<file path="src/rtl/uart_pkg.sv">
// uart_pkg -- shared types and helpers for the UART transmitter.
//   uart_state_e    : transmitter FSM state encoding
//   cycles_per_bit(): clk cycles per line bit (integer division)
// Optional feature macro: UART_TX_PARITY_EN adds the PARITY state.
package uart_pkg;

  typedef enum logic [2:0] {
    ST_IDLE   = 3'd0,
    ST_START  = 3'd1,
    ST_DATA   = 3'd2,
`ifdef UART_TX_PARITY_EN
    ST_PARITY = 3'd3,
`endif
    ST_STOP   = 3'd4
  } uart_state_e;

  function automatic int cycles_per_bit(input int clk_hz, input int bit_rate);
    return clk_hz / bit_rate;
  endfunction

endpackage

</file>
<file path="src/rtl/uart_baud_cnt.sv">
// uart_baud_cnt -- bit-period timer for the UART transmitter.
// Ports:
//   clk      : system clock
//   resetn   : asynchronous active-low reset
//   run      : count while high; counter held at zero while low
//   bit_tick : high in the last cycle of each bit period
module uart_baud_cnt #(
  parameter int CYCLES_PER_BIT = 10
) (
  input  logic clk,
  input  logic resetn,
  input  logic run,
  output logic bit_tick
);

  localparam int CW = $clog2(CYCLES_PER_BIT) + 1;

  logic [CW-1:0] cnt_q, cnt_d;

  assign bit_tick = run && (cnt_q == CW'(CYCLES_PER_BIT - 1));

  // Cleared on every bit boundary, so it never wraps inside a bit.
  always_comb begin
    cnt_d = '0;
    if (run && !bit_tick) cnt_d = cnt_q + CW'(1);
  end

  always_ff @(posedge clk or negedge resetn) begin
    if (!resetn) cnt_q <= '0;
    else         cnt_q <= cnt_d;
  end

endmodule

</file>
<file path="src/rtl/uart_tx.sv">
// uart_tx -- UART transmitter: start bit, PAYLOAD_BITS data bits LSB first,
// optional even parity bit, STOP_BITS stop bits.
// Optional feature macro: UART_TX_PARITY_EN (even parity bit after data).
// Ports:
//   clk           : system clock, rising edge
//   resetn        : asynchronous active-low reset, aborts any frame
//   uart_tx_valid : request to send uart_tx_data
//   uart_tx_data  : payload, latched on acceptance
//   uart_tx_ready : high only in IDLE
//   uart_tx_busy  : inverse of uart_tx_ready
//   uart_txd      : serial line, idle high, registered
//
// state  | meaning
// IDLE   | line high, ready to accept a byte
// START  | line low for one bit period
// DATA   | shifting payload out LSB first
// PARITY | even parity bit (UART_TX_PARITY_EN only)
// STOP   | line high for STOP_BITS bit periods
module uart_tx
  import uart_pkg::*;
#(
  parameter int BIT_RATE     = 9600,
  parameter int CLK_HZ       = 50_000_000,
  parameter int PAYLOAD_BITS = 8,
  parameter int STOP_BITS    = 1
) (
  input  logic                    clk,
  input  logic                    resetn,
  input  logic                    uart_tx_valid,
  input  logic [PAYLOAD_BITS-1:0] uart_tx_data,
  output logic                    uart_tx_ready,
  output logic                    uart_tx_busy,
  output logic                    uart_txd
);

  localparam int CYCLES_PER_BIT = cycles_per_bit(CLK_HZ, BIT_RATE);
  localparam int BW             = $clog2(PAYLOAD_BITS) + 1;

  generate
    if (CYCLES_PER_BIT < 2) begin : g_bad_rate
      $error("uart_tx: CLK_HZ/BIT_RATE must be at least 2");
    end
    if (STOP_BITS < 1 || STOP_BITS > 2) begin : g_bad_stop
      $error("uart_tx: STOP_BITS must be 1 or 2");
    end
  endgenerate

  uart_state_e             state_q, state_d;
  logic [PAYLOAD_BITS-1:0] shift_q, shift_d;
  logic [BW-1:0]           bit_cnt_q, bit_cnt_d;
  logic [BW-1:0]           bit_cnt_inc;
  logic                    txd_q, txd_d;
  logic                    bit_tick;
  logic                    accept;
`ifdef UART_TX_PARITY_EN
  logic                    parity_q, parity_d;
`endif

  assign uart_tx_ready = (state_q == ST_IDLE);
  assign uart_tx_busy  = ~uart_tx_ready;
  assign uart_txd      = txd_q;
  assign accept        = uart_tx_valid && uart_tx_ready;
  assign bit_cnt_inc   = bit_cnt_q + BW'(1);

  uart_baud_cnt #(
    .CYCLES_PER_BIT (CYCLES_PER_BIT)
  ) u_baud_cnt (
    .clk      (clk),
    .resetn   (resetn),
    .run      (uart_tx_busy),
    .bit_tick (bit_tick)
  );

  always_comb begin
    state_d   = state_q;
    shift_d   = shift_q;
    bit_cnt_d = bit_cnt_q;
`ifdef UART_TX_PARITY_EN
    parity_d  = parity_q;
`endif
    case (state_q)
      ST_IDLE: begin
        if (accept) begin
          state_d   = ST_START;
          shift_d   = uart_tx_data;
          bit_cnt_d = '0;
`ifdef UART_TX_PARITY_EN
          parity_d  = ^uart_tx_data;
`endif
        end
      end
      ST_START: begin
        if (bit_tick) state_d = ST_DATA;
      end
      ST_DATA: begin
        if (bit_tick) begin
          shift_d = shift_q >> 1;
          if (bit_cnt_inc == BW'(PAYLOAD_BITS)) begin
            bit_cnt_d = '0;
`ifdef UART_TX_PARITY_EN
            state_d   = ST_PARITY;
`else
            state_d   = ST_STOP;
`endif
          end else begin
            bit_cnt_d = bit_cnt_inc;
          end
        end
      end
`ifdef UART_TX_PARITY_EN
      ST_PARITY: begin
        if (bit_tick) state_d = ST_STOP;
      end
`endif
      ST_STOP: begin
        // bit_cnt reused to count stop bits
        if (bit_tick) begin
          if (bit_cnt_inc == BW'(STOP_BITS)) begin
            bit_cnt_d = '0;
            state_d   = ST_IDLE;
          end else begin
            bit_cnt_d = bit_cnt_inc;
          end
        end
      end
      default: state_d = ST_IDLE;
    endcase

    // Line level follows the state being entered so txd stays registered.
    txd_d = 1'b1;
    case (state_d)
      ST_START:  txd_d = 1'b0;
      ST_DATA:   txd_d = shift_d[0];
`ifdef UART_TX_PARITY_EN
      ST_PARITY: txd_d = parity_d;
`endif
      default:   txd_d = 1'b1;
    endcase
  end

  always_ff @(posedge clk or negedge resetn) begin
    if (!resetn) begin
      state_q   <= ST_IDLE;
      shift_q   <= '0;
      bit_cnt_q <= '0;
      txd_q     <= 1'b1;
    end else begin
      state_q   <= state_d;
      shift_q   <= shift_d;
      bit_cnt_q <= bit_cnt_d;
      txd_q     <= txd_d;
    end
  end

`ifdef UART_TX_PARITY_EN
  always_ff @(posedge clk or negedge resetn) begin
    if (!resetn) parity_q <= 1'b0;
    else         parity_q <= parity_d;
  end
`endif

endmodule

</file>
<file path="config.mk">
export PLATFORM = ihp-sg13g2
export DESIGN_NAME = uart_tx
export DESIGN_NICKNAME = d
export VERILOG_FILES = /design/src/rtl/uart_pkg.sv /design/src/rtl/uart_baud_cnt.sv /design/src/rtl/uart_tx.sv
export SDC_FILE = /design/constraint.sdc
export NUM_CORES = 1
export LEC_CHECK = 0
export BUFFER_PORTS_ARGS = -buffer_cell sg13g2_buf_2
export CORE_MARGIN = 24
export CORE_UTILIZATION = 35
export CTS_CLUSTER_SIZE = 8
export DETAILED_ROUTE_END_ITERATION = 16
export PLACE_DENSITY = 0.56
export SYNTH_ARGS = -nofsm -noshare
export SYNTH_HDL_FRONTEND = slang
export SYNTH_SLANG_ARGS = --single-unit
</file>
<file path="constraint.sdc">
create_clock -name clk -period 3.2 [get_ports clk]
set_clock_uncertainty 0.1 [all_clocks]
set_input_delay 0.48 -clock clk [delete_from_list [all_inputs] [get_ports clk]]
set_output_delay 0.48 -clock clk [all_outputs]
set_load 0.005 [all_outputs]
</file>
# Yosys cells after proc, flatten, opt, wreduce, memory -nomap -nowiden
# Index checks and enable logic that the tools add are counted.
# Widths: inputs -> output; s select.
# totals
ff_bits,30
input_bits,11
out_inout_bits,3
# op_classes
add_sub_neg,2
n_eq_ne,11
muxes,18
bitwise_logic,1
n_reduce_logical,9
# op_table
operator,n
$mux 4,5
$mux 3,6
$mux 8,2
$pmux 8 s2,1
$add 14x1->14 const B,1
$eq 14x13->1 const B,1
$mux 14,1
$pmux 3 s4,1
$pmux 4 s3,1
$eq 3x1->1 const B,2
$eq 3x2->1 const B,2
$ne 2x1->1 const B,3
$add 4x1->4 const B,1
$eq 4x1->1 const B,1
$eq 4x4->1 const B,1
$reduce_and 4->1,1
$eq 3x3->1 const B,1
$logic_and 1x1->1,3
$logic_not 3->1,1
$reduce_and 3->1,1
$reduce_bool 3->1,1
$pmux 1 s2,1
$reduce_bool 2->1,1
$logic_not 1->1,1
$not 1->1,1

# Logic depth before layout (Yosys ltp)
# Gate-level depths: netlist of the first run.
# logic_depth
depth_word,7
depth_mapped,6
depth_no_buf,5

# Cells and area by module
# A second synthesis of the first run with hierarchy kept.
# unflattened
cells_unflattened,177
hier_area_um2,2989.9
# modules_own_cells
module,instances,cells_per_inst,area_per_inst_um2,seq_area_each_um2
uart_tx,1,105,1718.0,783.8
uart_baud_cnt,1,72,1271.9,685.8

# Least setup slack after synthesis of the first run
# Ideal clock, no wire load.
# synth_timing
path_kind,reg2reg
start,register u_baud_cnt.cnt_q[0]
end,register txd_q (netlist: uart_txd)
setup_time_ns,0.127
t_arrival_ns,1.073
required_ns,2.973
setup_slack_ns,1.900
path_stages_with_launch,6
path_buffers,0
synth_period_minus_slack_ns,1.300
cell_sequence,dfrbpq_1 nand4_1 nor4_2 and3_1 mux2_2 o21ai_1
# synth_lines
element,line_no,rtl
"start, declared",uart_baud_cnt.sv:18,"logic [CW-1:0] cnt_q, cnt_d;"
"start signal, assigned",uart_baud_cnt.sv:30,else cnt_q <= cnt_d;
$eq 14x13->1,uart_baud_cnt.sv:20,assign bit_tick = run && (cnt_q == CW'(CYCLES_PER_BIT - 1));
$logic_and 1x1->1,uart_baud_cnt.sv:20,
$mux 8,uart_tx.sv:96,if (bit_tick) begin
$pmux 8 s2,uart_tx.sv:81,case (state_q)
net shift_d[0],uart_tx.sv:49,"logic [PAYLOAD_BITS-1:0] shift_q, shift_d;"
$pmux 1 s2,uart_tx.sv:131,case (state_d)
"end signal, assigned",uart_tx.sv:151,txd_q <= txd_d;
"end, declared",uart_tx.sv:52,"logic txd_q, txd_d;"
# The timed path passes the listed nets, and every way through them passes these cells. The select of a mux whose other input is x is not followed.
# A chain may end at the register's enable or synchronous reset.

# Worst setup path after layout of the first run
# layout_timing
start,register u_baud_cnt.cnt_q[0]
end,register shift_q[6]
# layout_via
elab_chain_cells,4
# layout_lines
element,line_no,rtl
$eq 14x13->1,uart_baud_cnt.sv:20,
$logic_and 1x1->1,uart_baud_cnt.sv:20,
$ne 2x1->1 (no line),n/a,
$reduce_and 3->1 (no line),n/a,
"end signal, assigned",uart_tx.sv:149,shift_q <= shift_d;
"end, declared",uart_tx.sv:49,
# Every way passes these cells.

==> flow_summary.ini, run 1 <==
[power]
vdd_ir_drop_max_mv = 1.99
switching_power_mw = 0.162
comb_power_share_pct = 10.1
power_switching_share_pct = 18.0
power.leakage_nw = 307
p_clk_share_pct = 21.6
seqPwrFrac_pct = 68.3
power_density_nw_per_um2 = 288
internal_power_mw = 0.736

[detailed_routing]
first_pass_iters = 4
dr_wl_metal3_um = 1960
num_vias = 1230
vias_per_cell = 6.15
wl_um = 4520
wirelength_metal2_um = 2410
drc_errors = 0
metal4_length_um = 154
antenna_left = 0
drt_iter0_markers = 109
avgRoutedWirePerCell_um = 22.6

[cts]
clk_pin_slew_worst_paths_ns = 0.04
numClockSinks = 30
cts_tree = done
cts_buffer_depth = 2
htree_levels = 3
cts_setup_buffers = 0
post_cts_resized = 0
clk_latency_ns = 0.22
numCtsBuffers = 9
postCtsHoldBufs = 0
cts_root_buffer = buf_4

[worst_setup_path]
worstRegToRegCells = 5
worstSetupEndpointType = flip-flop
reg2reg_slack_ns = 1.61
cp_slowest_cell = nand3_1
r2r_start = u_baud_cnt.cnt_q[0]
max_stage_delay_ns = 0.35
path_max_fanout = 7
arrival_ns = 1.59
path_cells = nand4_1 -> nor4_2 -> nand3_1 -> o21ai_1 -> a21o_1
startpoint_type = flip-flop
worstReg2RegEnd = shift_q[6]
critPathLaunch = u_baud_cnt.cnt_q[0]
crit_end = shift_q[6]
crit_required_ns = 3.20
critical_path_class = reg -> reg

[timing]
fmax_mhz = 629
setup_viol = 0
finalHoldViolCount = 0
worstMarginPinSlew_ns = 0.371
tns_ns = 0
finalCritPeriodShare_pct = 49.7
drv_fanout = 0
fin_crit_ns = 1.59
slew_headroom_pct = 85.2
rsz0062_at_grt = false
finalMaxSlewViolations = 0

[synthesis]
ys_warn_count = 1
ys_seq_area_share_pct = 51.0
synthCells = 173
ys_seq_elements = 30
ys_types = 31
synth.avg_cell_area_um2 = 16.6
synthesis.nets = 184
synth_area_um2 = 2880

[place]
portBuffers = 13
dpl.hpwl_um = 3460
gp_congestion = 0.473
dp.cells = 189

[global_routing]
grt_pass1_vias = 1282
grt_max_degree = 9
grt_usage_pct = 3.53
overflow = 0
antenna_found_initial = 0
grt_pass1_wl_um = 7490

[hold_path]
worstHoldPathType = reg -> reg

[final_layout]
layout.nets = 211
n_fill_cell = 495
drive_above_1_share_pct = 13.5
layout_commonest_cell = dfrbpq_1
antenna_cells = 0
final_cell_mix = dfrbpq_1 (30), nor2_1 (20), inv_1 (19)
final-instance-count-excl-fill = 200
synthToLayoutAreaGrowth_pct = 8.38

[die]
dieArea_um2 = 19200
die_width_um = 139
row_count = 23
tap_cells = 0
coreArea_um2 = 7850
io-pin-count = 14
die_y_um = 139
start_util_pct = 36.7

[run]
cap_violations = 0

[status]
status = completed
==> flip-flops by register name (all words and copies together), names as in the netlist <==
| name | flops |
|---|---|
| shift_q | 8 |
| u_baud_cnt.cnt_q | 14 |
| state_q | 3 |
| bit_cnt_q | 4 |
| uart_txd | 1 |
==> per-layer routing <==
| layer | global-route usage [%] | vias up | part of all wire (%) |
|---|---|---|---|
| Metal5 | 0 | - | 0 |
| Metal4 | 0 | 0 | 3.4 |
| Metal3 | 5.66 | 27 | 43 |
| Metal1 | - | 659 | - |
| Metal2 | 8.82 | 544 | 53 |
==> logic make-up (layout without fill, tap and decap cells) <==
logic type             after synthesis  count (layout)  share of synthesized area, %
AND/OR/NAND/NOR                     77              77                          24.3
flip-flops                          30              30                          51.0
AO/OA/AOI/OAI                       28              28                          10.0
XOR/XNOR                            14              14                          7.06
multiplexers                         3               3                          1.95
buffers and inverters               21              48                          5.61
==> power groups by stage <==
stage                     Combinational, mW  Sequential (mW)  Clock (mW)
after detailed placement             0.0912            0.619           0
final                                0.0911            0.614       0.194
after global placement               0.0869            0.617           0
after CTS                            0.0925            0.614       0.200
after floorplan                      0.0685            0.612           0
after global routing                  0.105            0.620       0.218
==> worst min-delay path by stage <==
stage	to	cells past startpoint	startpoint	slack, ns
final	state_q[2]	1	state_q[0]	0.18
after global routing	state_q[2]	1	state_q[0]	0.21
after CTS	state_q[2]	1	state_q[0]	0.19
after detailed placement	state_q[2]	1	state_q[0]	0.18
after global placement	state_q[2]	1	state_q[0]	0.18
after floorplan	shift_q[7]	2	shift_q[7]	0.17
==> cell type report <==
| cell class | instances | area (um^2) | area share, % |
|---|---|---|---|
| clock inverters | 2 | 10.9 | 0.349 |
| multi-input cells | 122 | 1250 | 40.0 |
| repair buffers | 20 | 169 | 5.41 |
| flip-flops and latches | 30 | 1470 | 47.1 |
| inverters | 17 | 92.5 | 2.97 |
| clock buffers | 9 | 131 | 4.19 |
==> synthesized netlist by cell type <==
cell type  number  area [um^2]
a21o_1          7         88.9
a21oi_1         6         54.4
a221oi_1        1         14.5
a22oi_1         2         21.7
and2_1          5         45.4
and3_1          2         25.4
buf_1           1         7.26
buf_4           1         14.5
buf_8           2         47.2
dfrbpq_1       30         1470
inv_1          17         92.5
mux2_1          2         36.3
mux2_2          1         20.0
nand2_1        18          131
nand2_2         1         10.9
nand2b_1        5         45.4
nand3_1         5         45.4
nand3b_1        1         12.7
nand4_1         6         65.3
nor2_1         20          145
nor3_1          2         18.1
nor3_2          1         16.3
nor4_1          3         32.7
nor4_2          1         21.8
o21ai_1        12          109
or2_1           2         18.1
or2_2           1         10.9
or3_1           1         12.7
or4_1           3         43.5
xnor2_1         6         87.1
xor2_1          8          116
==> per-stage QoR <==
step	hold WS (ns)	setup slack [ns]	area [um^2]	util, %	power, mW
6_report	0.181	1.61	3120	39.8	0.899
4_1_cts	0.186	1.62	3120	39.8	0.906
3_5_place_dp	0.176	1.63	2980	38.0	0.711
2_1_floorplan	0.172	1.90	2880	-	0.681
3_3_place_gp	0.175	1.68	2980	38.0	0.704
5_1_grt	0.210	1.45	3120	39.8	0.942
==> worst max-delay path: cells and delay by family, from the launching register on <==
family          cells  cell delay (ns)
flops               1             0.23
compound gates      2             0.28
simple gates        3             0.85
Note: power is estimated with default switching activity, not from simulation.
==> run 2, diff against run 1 <==
- clock period: 3.2 -> 1.5 ns (I/O delays scaled with it)
==> run 2 against run 1 <==
  * Sequential power rose by 110%
  * Via count increased by 3.8%
  * Power rose by 110%
  * Maximum frequency grew 16%
  * Critical path depth up 2
  * Critical path type unchanged
  * Critical endpoint is now bit_cnt_q[2]
  * Largest power group unchanged
==> flow_summary.ini, run 2 (synthesis results as in run 1) <==
[detailed_routing]
avgRoutedWirePerCell_um = 22.3
num_vias = 1277
drc_errors = 0
antenna_left = 0
wirelength_metal2_um = 2560
metal4_length_um = 157
vias_per_cell = 6.11
wl_um = 4650
drt_iter0_markers = 96
dr_wl_metal3_um = 1930
first_pass_iters = 4

[worst_setup_path]
crit_required_ns = 1.50
cp_top_family = simple AND/OR/NAND/NOR gates
path_max_fanout = 6
timing.critical_path.buf_inv = 2
worstSetupEndpointType = flip-flop
cp_slowest_cell = dfrbpq_1
startpoint_type = flip-flop
arrival_ns = 1.38
max_stage_delay_ns = 0.23
path_cells = nand4_1 -> buf_1 -> nor4_1 -> a22oi_1 -> buf_4 -> or4_1 -> nand3_1
critical_path_class = reg -> reg

[final_layout]
largest_reg_flops = 14
final_cell_mix = dfrbpq_1 (30), nor2_1 (20), inv_1 (19)
antenna_cells = 0
layout.nets = 220
fin_area_um2 = 3200
multiInputGateArea_um2 = 1250
drive_above_1_share_pct = 14.4
synthToLayoutAreaGrowth_pct = 11.0
layout_commonest_cell = dfrbpq_1
reg_top3 = u_baud_cnt.cnt_q x14, shift_q x8, bit_cnt_q x4
n_fill_cell = 495
seqCellArea_um2 = 1470
regMostFlops = u_baud_cnt.cnt_q

[power]
power_switching_share_pct = 18.0
comb_power_share_pct = 10.0
power_density_nw_per_um2 = 600
switching_power_mw = 0.345
p_clk_share_pct = 21.7
power.leakage_nw = 302
seqPwrFrac_pct = 68.3
internal_power_mw = 1.57
vdd_ir_drop_max_mv = 4.70

[cts]
clk_latency_ns = 0.22
cts_tree = done
clk_pin_slew_worst_paths_ns = 0.04
post_cts_resized = 0
htree_levels = 3
numCtsBuffers = 9
numClockSinks = 30
cts_buffer_depth = 2
cts_root_buffer = buf_4

[place]
dpl_cell_area_um2 = 3020
dpl.hpwl_um = 3590
portBuffers = 13
gp_congestion = 0.479

[global_routing]
grt_usage_pct = 3.65
grt_max_degree = 9
overflow = 0
grt_pass1_vias = 1277
grt_pass1_wl_um = 7550
antenna_found_initial = 0

[timing]
tns_ns = 0
fmax_mhz = 727
finalCritPeriodShare_pct = 91.7
rsz0062_at_grt = false
drv_fanout = 0
fin_crit_ns = 1.38
finalHoldViolCount = 0
slew_headroom_pct = 90.3
finalMaxSlewViolations = 0
setup_viol = 0
worstMarginPinSlew_ns = 0.243

[die]
dieArea_um2 = 19200
die_width_um = 139
die_y_um = 139
row_count = 23
start_util_pct = 36.7
io-pin-count = 14
tap_cells = 0
coreArea_um2 = 7850

[hold_path]
worstHoldPathType = in -> reg

[run]
cap_violations = 0

[status]
status = completed
-- run 2: cell types whose count changed in the layout (fill, tap and decap cells not counted) --
cell | previous run | this run
buf_4 | 9 | 10
buf_2 | 13 | 15
buf_1 | 7 | 13
-- run 2: metal layers --
layer / share of wire (%) / vias to the layer above / GRT usage, %
Metal5: 0 / - / 0
Metal4: 3.4 / 0 / 0.0954
Metal3: 41 / 29 / 5.44
Metal2: 55 / 568 / 9.56
Metal1: - / 680 / -
-- run 2: worst reg2reg max path: stages, from the launching register on --
cell and delay [ns]:
dfrbpq_1 0.23, nand4_1 0.19, buf_1 0.12, nor4_1 0.17
a22oi_1 0.10, buf_4 0.11, or4_1 0.19, nand3_1 0.05
-- run 2: cell type report --
cell class,instances,area share (%)
clock buffers,9,4.09
repair buffers,29,7.66
multi-input cells,122,39.0
flip-flops and latches,30,46.0
clock inverters,2,0.341
inverters,17,2.89
-- run 2: path summary, 6_finish.rpt --
path                                           from                  end  slack (ns)  cells past startpoint
worst max-delay path            u_baud_cnt.cnt_q[0]         bit_cnt_q[2]        0.12                      7
worst min-delay path                uart_tx_data[7]           shift_q[7]        0.08                      3
worst max register to register  u_baud_cnt.cnt_q[0]         bit_cnt_q[2]        0.12                      7
worst min register to register           shift_q[7]           shift_q[7]        0.20                      2
max in group asynchronous                    resetn  u_baud_cnt.cnt_q[5]        0.87                      2
min in group asynchronous                    resetn           shift_q[4]        0.13                      1
-- run 2: power by group through the flow --
stage	clock, mW	sequential (mW)	combinational, mW
after CTS	0.437	1.31	0.194
final	0.415	1.31	0.192
after detailed placement	0	1.32	0.191
after global routing	0.470	1.32	0.221
after floorplan	0	1.31	0.146
after global placement	0	1.32	0.188
-- run 2: stage by stage --
| step | cells | hold WS (ns) | util [%] | setup slack [ns] | power (mW) |
|---|---|---|---|---|---|
| floorplan | 173 | 0.172 | - | 0.200 | 1.45 |
| global placement | 195 | 0.192 | 38.6 | 0.107 | 1.51 |
| detailed placement | 195 | 0.196 | 38.6 | 0.0391 | 1.51 |
| CTS | 206 | 0.0668 | 40.4 | 0.0250 | 1.94 |
| global route | 209 | 0.0514 | 40.7 | 0.00279 | 2.01 |
| finish | 209 | 0.0755 | 40.7 | 0.124 | 1.92 |
-- run 2: repair_timing --
action / CTS / global route
endpoints found under the setup margin: 0 / 22
hold endpoints to repair: 0 / 0
hold buffers: 0 / 0
setup buffers: 0 / 3
